`config.mk`:
```
export PLATFORM = ihp-sg13g2
export DESIGN_NAME = tdm_demux4
export DESIGN_NICKNAME = d
export VERILOG_FILES = /design/src/rtl/tdm_demux4.sv
export SDC_FILE = /design/constraint.sdc
export NUM_CORES = 1
export LEC_CHECK = 0
export BUFFER_PORTS_ARGS = -buffer_cell sg13g2_buf_4
export CAP_MARGIN = 20
export CORE_MARGIN = 30
export CORE_UTILIZATION = 41
export CTS_CLUSTER_DIAMETER = 200
export DETAILED_ROUTE_END_ITERATION = 8
export GPL_TIMING_DRIVEN = 0
export PLACE_DENSITY_LB_ADDON = 0.1
export SLEW_MARGIN = 15
export SYNTH_ARGS = -nofsm -noshare
export SYNTH_HDL_FRONTEND = slang
export SYNTH_SLANG_ARGS = --single-unit
```
`constraint.sdc`:
```
create_clock -name clk -period 1.04 [get_ports clk]
set_clock_uncertainty 0.2 [all_clocks]
set_input_delay 0.156 -clock clk [delete_from_list [all_inputs] [get_ports clk]]
set_output_delay 0.156 -clock clk [all_outputs]
set_load 0.05 [all_outputs]
```
`src/rtl/tdm_demux4.sv`:
```
// tdm_demux4 - receive-side time-division demultiplexer.
// A stream of W-bit samples arrives one per slot. frame_sync marks slot 0
// of each 4-slot frame. Slots 0..2 are held in staging registers. When slot 3
// arrives, all four slots are published together on p0..p3. The block also
// tracks frame alignment, flags sync errors, and counts frames and errors.
//
// Ports:
//   clk        rising-edge clock
//   rst        synchronous active-high reset
//   din        W-bit sample for the current slot
//   din_vld    din/frame_sync are meaningful this cycle
//   frame_sync marks the current sample as slot 0
//   p0..p3     last complete frame, slots 0..3
//   frame_vld  one-cycle pulse when p0..p3 were just updated
//   slot_vld   one-hot strobe, bit k = slot-k sample accepted
//   locked     aligned to the frame structure
//   sync_err   one-cycle pulse on an alignment error
//   frame_cnt  completed frames, wrapping
//   err_cnt    sync errors, saturating at all-ones
module tdm_demux4 #(
  parameter int unsigned W     = 2,
  parameter int unsigned CNT_W = 8,
  parameter int unsigned ERR_W = 4
) (
  input  logic             clk,
  input  logic             rst,
  input  logic [W-1:0]     din,
  input  logic             din_vld,
  input  logic             frame_sync,
  output logic [W-1:0]     p0,
  output logic [W-1:0]     p1,
  output logic [W-1:0]     p2,
  output logic [W-1:0]     p3,
  output logic             frame_vld,
  output logic [3:0]       slot_vld,
  output logic             locked,
  output logic             sync_err,
  output logic [CNT_W-1:0] frame_cnt,
  output logic [ERR_W-1:0] err_cnt
);

  typedef enum logic {HUNT, LOCK} state_t;

  state_t           r_state, w_state;
  logic [1:0]       r_slot, w_slot;
  logic [W-1:0]     r_s0, r_s1, r_s2, w_s0, w_s1, w_s2;
  logic [W-1:0]     r_p0, r_p1, r_p2, r_p3, w_p0, w_p1, w_p2, w_p3;
  logic             r_frame_vld, w_frame_vld;
  logic [3:0]       r_slot_vld, w_slot_vld;
  logic             r_sync_err, w_sync_err;
  logic [CNT_W-1:0] r_frame_cnt, w_frame_cnt;
  logic [ERR_W-1:0] r_err_cnt, w_err_cnt;

  always_ff @(posedge clk) begin
    if (rst) begin
      r_state     <= HUNT;
      r_slot      <= '0;
      r_s0        <= '0;
      r_s1        <= '0;
      r_s2        <= '0;
      r_p0        <= '0;
      r_p1        <= '0;
      r_p2        <= '0;
      r_p3        <= '0;
      r_frame_vld <= 1'b0;
      r_slot_vld  <= '0;
      r_sync_err  <= 1'b0;
      r_frame_cnt <= '0;
      r_err_cnt   <= '0;
    end else begin
      r_state     <= w_state;
      r_slot      <= w_slot;
      r_s0        <= w_s0;
      r_s1        <= w_s1;
      r_s2        <= w_s2;
      r_p0        <= w_p0;
      r_p1        <= w_p1;
      r_p2        <= w_p2;
      r_p3        <= w_p3;
      r_frame_vld <= w_frame_vld;
      r_slot_vld  <= w_slot_vld;
      r_sync_err  <= w_sync_err;
      r_frame_cnt <= w_frame_cnt;
      r_err_cnt   <= w_err_cnt;
    end
  end

  always_comb begin
    w_state     = r_state;
    w_slot      = r_slot;
    w_s0        = r_s0;
    w_s1        = r_s1;
    w_s2        = r_s2;
    w_p0        = r_p0;
    w_p1        = r_p1;
    w_p2        = r_p2;
    w_p3        = r_p3;
    w_frame_vld = 1'b0;
    w_slot_vld  = '0;
    w_sync_err  = 1'b0;
    w_frame_cnt = r_frame_cnt;

    if (din_vld) begin
      if (r_state == HUNT) begin
        // Unsynced samples are silently dropped while hunting.
        if (frame_sync) begin
          w_s0       = din;
          w_slot     = 2'd1;
          w_slot_vld = 4'b0001;
          w_state    = LOCK;
        end
      end else if (frame_sync) begin
        // A sync mid-frame restarts the frame at this sample. Lock is kept.
        w_sync_err = (r_slot != 2'd0);
        w_s0       = din;
        w_slot     = 2'd1;
        w_slot_vld = 4'b0001;
      end else if (r_slot == 2'd0) begin
        w_sync_err = 1'b1;
        w_state    = HUNT;
        w_slot     = 2'd0;
      end else if (r_slot == 2'd3) begin
        w_p0        = r_s0;
        w_p1        = r_s1;
        w_p2        = r_s2;
        w_p3        = din;
        w_frame_vld = 1'b1;
        w_slot_vld  = 4'b1000;
        w_slot      = 2'd0;
        w_frame_cnt = r_frame_cnt + 1'b1;
      end else begin
        if (r_slot == 2'd1) begin
          w_s1 = din;
        end else begin
          w_s2 = din;
        end
        w_slot_vld = 4'b0001 << r_slot;
        w_slot     = r_slot + 2'd1;
      end
    end

    w_err_cnt = r_err_cnt;
    if (w_sync_err && (r_err_cnt != '1)) begin
      w_err_cnt = r_err_cnt + 1'b1;
    end
  end

  assign p0        = r_p0;
  assign p1        = r_p1;
  assign p2        = r_p2;
  assign p3        = r_p3;
  assign frame_vld = r_frame_vld;
  assign slot_vld  = r_slot_vld;
  assign locked    = (r_state == LOCK);
  assign sync_err  = r_sync_err;
  assign frame_cnt = r_frame_cnt;
  assign err_cnt   = r_err_cnt;

endmodule

```
==> impl_metrics.csv, run 1 <==
group,metric,value,unit
sta,slew_headroom,0.915,
worst_hold_path,hold_class,"primary input to flip-flop",
critical_path,endpoint_kind,"flip-flop",
floorplan,dieArea,20500,µm²
global_route,antenna_found_initial,0,
critical_path,path_class,"primary input to flip-flop",
route,vias,1320,
cts,cts.clk_slew.worst_paths,0.04,ns
global_route,grt_overflow,0,
cells_and_area,drive_above_1_share,0.338,
pwr,p_total,2.60,mW
cells_and_area,multi_input_area,1140,µm²
route,drtAntennaViolNets,0,
flow_run,drv_cap,0,
cells_and_area,design_area,4250,µm²
critical_path,reg2reg_depth,6,
placed_design,hpwl,4.21,mm
status,run_status,"complete, but fails checks",
cts,clkLatencyLatePin,0.23,ns
critical_path,start_kind,"primary input",
floorplan,core_region_area,6550,µm²
placed_design,place_ws,-0.471,ns
critical_path,path_max_fanout,8,
floorplan,taps,0,
route,firstDrtPassIters,4,
sta,timing.final.crit_share,1.11,
cells_and_area,area_growth_syn_to_layout,50.1,%
floorplan,ioPinCount,33,
placed_design,routabilityCongestion,0.485,
route,drt_first_iter_violations,80,
route,via_per_inst,4.96,
sta,max_freq,866,MHz
logic_synthesis,syn_area_per_cell,17.8,µm²
critical_path,worst_r2r_startpoint,"r_slot[0]",
cts,cts_root_buf,"buf_4",
global_route,grt_max_degree,9,
route,drt-wirelength-per-cell,22.6,µm
cells_and_area,regArea,1690,µm²
route,routed.top_layer,"Metal4",
cts,cts_made_buffers,9,
floorplan,row_count,21,
cells_and_area,insertedDiodeCount,0,
floorplan,die_x,143,µm
sta,slew_viol_final,0,
sta,hold_viol_final,0,
critical_path,required,0.94,ns
global_route,grt_pass1_vias,1384,
logic_synthesis,synth_seq_cells,34,
floorplan,die_y,143,µm
cells_and_area,stdcell_count,266,
route,drc,0,
sta,rsz0062_at_grt,"true",
placed_design,placed_area,3630,µm²
route,wirelength_metal2,3.45,mm
route,routed-wl-metal4,21,µm
cts,cts_max_path_buffers,2,
floorplan,start_util,0.432,
status,violations,"setup timing",
logic_synthesis,yosys.cell_types.count,27,
pwr,ir_drop,21300,µV
sta,fin_hold_ws,0.0158,ns
global_route,grt_usage,0.0416,
cells_and_area,fin_nets,267,
sta,setup_tns,-1.94,ns
cells_and_area,post-route-util,0.648,
route,wl_metal3,2.53,mm
pwr,power.density,611,nW/µm²
logic_synthesis,syn_area,2830,µm²
cells_and_area,fill_cells,339,
critical_path,rrSetupSlack,-0.11,ns
sta,min_period,1.15,ns
placed_design,placed_cells,229,
route,wl,6.00,mm
sta,fin_ws,-0.114,ns
logic_synthesis,yosys_warnings,1,
cells_and_area,final_common_cell,"buf_4",
critical_path,worstSetupStartpoint,"frame_sync",
pwr,p_leak,172,nW
cells_and_area,final_cell_mix,"buf_4, tiehi, dfrbpq_1, nand2_1, a21oi_1",
sta,max_slew.worst_pin.slew,0.214,ns
critical_path,cp.arrival,1.06,ns
logic_synthesis,syn_inst,159,
sta,finalSetupViolations,30,
critical_path,regToRegEndpoint,"r_s1[0]",
critical_path,endpoint,"r_s1[0]",
cts,htree_levels,3,
sta,drv_fanout,0,
cts,cts_sinks,34,
logic_synthesis,synthFlopType,"dfrbpq_1",
logic_synthesis,ys_seq_area_frac,0.588,
cts,cts_tree,"built",
placed_design,io_buffer_count,30,
global_route,grt_pass1_wl,9.11,mm
layer usage:
metal / up-vias / global-route usage
Metal1: 733 / -
Metal2: 579 / 0.103
Metal3: 8 / 0.0673
Metal4: 0 / 0
Metal5: - / 0
power breakdown:
| part | switching, mW | internal [mW] |
|---|---|---|
| clock | 0.323 | 0.345 |
| combinational | 0.0755 | 0.0626 |
| sequential | 0.00659 | 1.78 |
| total | 0.405 | 2.19 |
timing repair:
| item | in CTS | in global routing |
|---|---|---|
| hold endpoints to repair | 12 | 0 |
| setup buffers | 11 | 6 |
| pin swaps | 11 | 18 |
| resized for setup | 21 | 21 |
| endpoints found under the setup margin | 28 | 35 |
| hold buffers | 6 | 0 |
synth_stat cells, types with 2 or more instances:
master / n / area (µm²)
buf_1: 6 / 43.5
dfrbpq_1: 34 / 1670
inv_1: 6 / 32.7
buf_4: 2 / 29.0
nand3_1: 7 / 63.5
nor2b_1: 5 / 45.4
nor3_1: 9 / 81.6
nand4_1: 2 / 21.8
xnor2_1: 8 / 116
a21oi_1: 18 / 163
nor2_1: 13 / 94.3
nand2_1: 27 / 196
o21ai_1: 3 / 27.2
nor4_1: 3 / 32.7
nand2b_1: 2 / 18.1
mux2_1: 3 / 54.4
cell type report:
class / instances / area share
tie cells: 34 / 0.0581
flip-flops and latches: 34 / 0.397
clock inverters: 6 / 0.00769
plain buffers: 8 / 0.0261
inverters: 6 / 0.00812
multi-input cells: 109 / 0.269
clock buffers: 10 / 0.0325
repair buffers: 59 / 0.202
sequential cells by signal, indices dropped and copies added, names as in the netlist:
register   cells
frame_vld      1
locked         1
p2             2
sync_err       1
r_s2           2
err_cnt        4
r_slot         2
p3             2
frame_cnt      8
slot_vld       3
p1             2
r_s1           2
r_s0           2
p0             2
how the worst min path moves through the flow:
stage,cells past startpoint,start,endpoint,slack (ns)
CTS,4,din_vld,sync_err,0.007
detailed placement,2,r_s2[0],p2[0],0.08
global placement,2,r_s2[0],p2[0],0.08
finish,4,din_vld,sync_err,0.02
global route,4,din_vld,sync_err,0.01
floorplan,2,din[0],p3[0],0.06
critical path, stage by stage:
cell and delay (ns):
buf_16 0.06, buf_1 0.15, nand3b_1 0.14, buf_4 0.10, buf_16 0.08, nand2b_2 0.13, mux2_1 0.15, nor2b_2 0.10
cells by family after synthesis:
kind of cell / count (synthesis) / share of synthesized area
XOR/XNOR: 8 / 0.0410
other: 1 / 0.00256
AO/OA/AOI/OAI: 23 / 0.0763
flip-flops: 34 / 0.588
AND/OR/NAND/NOR: 75 / 0.227
buffers and inverters: 15 / 0.0455
multiplexers: 3 / 0.0192
Note: power is estimated with default switching activity, not from simulation.
==> run 2, diff against run 1 <==
--- a/config.mk
+++ b/config.mk
@@ -7,12 +7,11 @@
 export LEC_CHECK = 0
 export BUFFER_PORTS_ARGS = -buffer_cell sg13g2_buf_4
 export CAP_MARGIN = 20
-export CORE_MARGIN = 30
 export CORE_UTILIZATION = 41
 export CTS_CLUSTER_DIAMETER = 200
 export DETAILED_ROUTE_END_ITERATION = 8
 export GPL_TIMING_DRIVEN = 0
-export PLACE_DENSITY_LB_ADDON = 0.1
+export PLACE_DENSITY = 0.66
 export SLEW_MARGIN = 15
 export SYNTH_ARGS = -nofsm -noshare
 export SYNTH_HDL_FRONTEND = slang
==> run 2 against run 1 <==
  * The flow still finishes with violations (setup timing)
  * Sequential share of layout area fell by 0.88 points
  * Setup slack got worse by 0.035 ns
  * Non-clock buffer count rose by 5
  * Clock power barely moved
  * Global-route usage rose by 2.0 points
  * Cell count rose by 1.9%
  * Largest cell class unchanged
  * Wire length barely moved
  * Combinational power rose by 4%
  * Core utilization rose by 1.5 points
  * Total power rose by 0.13%
==> impl_metrics.csv, run 2 (synthesized netlist as in run 1, its figures left out) <==
group,metric,value,unit
pwr,p_sw_frac,0.158,
cts,cts_root_buf,"buf_4",
critical_path,path_max_fanout,8,
floorplan,dieArea,13900,µm²
cts,cts.clk_slew.worst_paths,0.04,ns
route,drc,0,
sta,slew_headroom,0.911,
cells_and_area,drive_above_1_share,0.413,
status,violations,"setup timing",
worst_hold_path,hold_class,"primary input to flip-flop",
pwr,p_int,2.19,mW
critical_path,worst_r2r_startpoint,"r_slot[0]",
cells_and_area,post-route-util,0.663,
critical_path,start_kind,"flip-flop",
pwr,ir_drop,3590,µV
cts,cts_made_buffers,9,
floorplan,die_x,118,µm
global_route,grt_overflow,0,
flow_run,drv_cap,0,
sta,timing.final.crit_share,1.14,
pwr,seqPwrFrac,0.688,
sta,max_slew.worst_pin.slew,0.223,ns
route,vias,1384,
floorplan,die_y,118,µm
global_route,grt_max_degree,9,
placed_design,routabilityCongestion,0.466,
placed_design,hpwl,4.00,mm
route,via_per_inst,5.11,
pwr,power.density,598,nW/µm²
cells_and_area,fin_nets,272,
pwr,p_leak,165,nW
route,drt_first_iter_violations,80,
floorplan,ioPinCount,33,
pwr,clkPwrFrac,0.257,
pwr,power_frac_comb,0.055,
sta,max_freq,841,MHz
floorplan,start_util,0.432,
global_route,grt_usage,0.0617,
sta,finalSetupViolations,26,
worst_hold_path,hp-start,"rst",
sta,hold_viol_final,0,
pwr,p_switching,410,µW
route,firstDrtPassIters,4,
floorplan,row_count,21,
critical_path,cp.arrival,1.08,ns
sta,fin_ws,-0.150,ns
status,run_status,"complete, but fails checks",
route,drt-wirelength-per-cell,22.1,µm
cts,htree_levels,3,
route,wl,6.00,mm
sta,drv_fanout,0,
critical_path,worstSetupStartpoint,"r_slot[0]",
sta,min_period,1.19,ns
global_route,antenna_found_initial,0,
cells_and_area,insertedDiodeCount,0,
cells_and_area,area_growth_syn_to_layout,53.5,%
floorplan,taps,0,
floorplan,core_region_area,6550,µm²
global_route,grt_pass1_wl,9.32,mm
cells_and_area,final_common_cell,"buf_4",
critical_path,required,0.93,ns
sta,rsz0062_at_grt,"true",
placed_design,io_buffer_count,30,
cells_and_area,fill_cells,338,
global_route,grt_pass1_vias,1417,
cts,cts_tree,"built",
cells_and_area,largest_reg_flops,8,
sta,slew_viol_final,0,
critical_path,path_class,"flip-flop to flip-flop",
cts,cts_max_path_buffers,2,
cts,clkLatencyLatePin,0.22,ns
sta,setup_tns,-1.98,ns
cts,cts_sinks,34,
route,drtAntennaViolNets,0,
cells_and_area,final_cell_mix,"buf_4, tiehi, dfrbpq_1, buf_1, nand2_2",
critical_path,endpoint_kind,"flip-flop",
-- run 2: cell count changes in the layout (fill, tap and decap cells not counted) --
cell     before  now
a21oi_1      17    9
a21oi_2       2   10
buf_1        15   20
buf_16        3    2
buf_2         8    9
inv_1        11   12
inv_2         1    0
nand2_1      22    8
nand2_2       5   19
nor2_1       12   11
nor2_2        2    3
-- run 2: final cells by class --
class	count	area, µm²	area share
multi-input combinational	109	1240	0.286
inverter	6	32.7	0.00752
sequential	34	1690	0.388
clock inverter	6	32.7	0.00752
buffer	8	111	0.0255
clock buffer	10	138	0.0317
timing repair buffer	64	856	0.197
tie	34	247	0.0568
-- run 2: power by group through the flow --
stage	sequential, mW	combinational (mW)	clock (mW)
6_report	1.79	0.143	0.667
5_1_grt	1.79	0.155	0.747
4_1_cts	1.79	0.126	0.685
3_5_place_dp	1.81	0.0936	0
3_3_place_gp	1.81	0.0878	0
2_1_floorplan	1.82	0.0526	0
-- run 2: final timing paths --
check	endpoint	slack, ns	cells after the start
max	slot_vld[1]	-0.15	7
min	err_cnt[2]	0.05	3
max reg2reg	slot_vld[1]	-0.15	7
min reg2reg	p2[0]	0.10	2
-- run 2: timing repair --
action / CTS / global route
pin swaps: 29 / 17
setup buffers: 17 / 4
hold endpoints to repair: 11 / 0
gates cloned: 0 / 0
resized for setup: 39 / 19
setup endpoints to repair: 28 / 35
hold buffers: 6 / 0
-- run 2: metal layers --
metal	track usage	share of wire	wire length (µm)
Metal4	0	0.015	91
Metal5	0	0	0
Metal2	0.167	0.58	3460
Metal3	0.0897	0.41	2450
-- run 2: stage by stage --
| step | power, mW | setup slack, ns | cells | hold WS, ns | cell area [µm²] |
|---|---|---|---|---|---|
| finish | 2.60 | -0.150 | 271 | 0.0519 | 4340 |
| global route | 2.69 | -0.207 | 271 | 0.0360 | 4340 |
| CTS | 2.60 | -0.114 | 267 | 0.0226 | 4220 |
| detailed placement | 1.91 | -0.445 | 229 | 0.0851 | 3630 |
| global placement | 1.90 | -0.143 | 222 | 0.0805 | 3580 |
| floorplan | 1.87 | -0.0499 | 192 | 0.0618 | 3150 |
-- run 2: worst max-delay path, cell delays in order, from the launching register on --
cell	delay, ns
dfrbpq_2	0.19
nand3b_1	0.09
buf_4	0.11
buf_16	0.08
nand2b_2	0.13
buf_1	0.09
buf_2	0.09
nor3_2	0.07
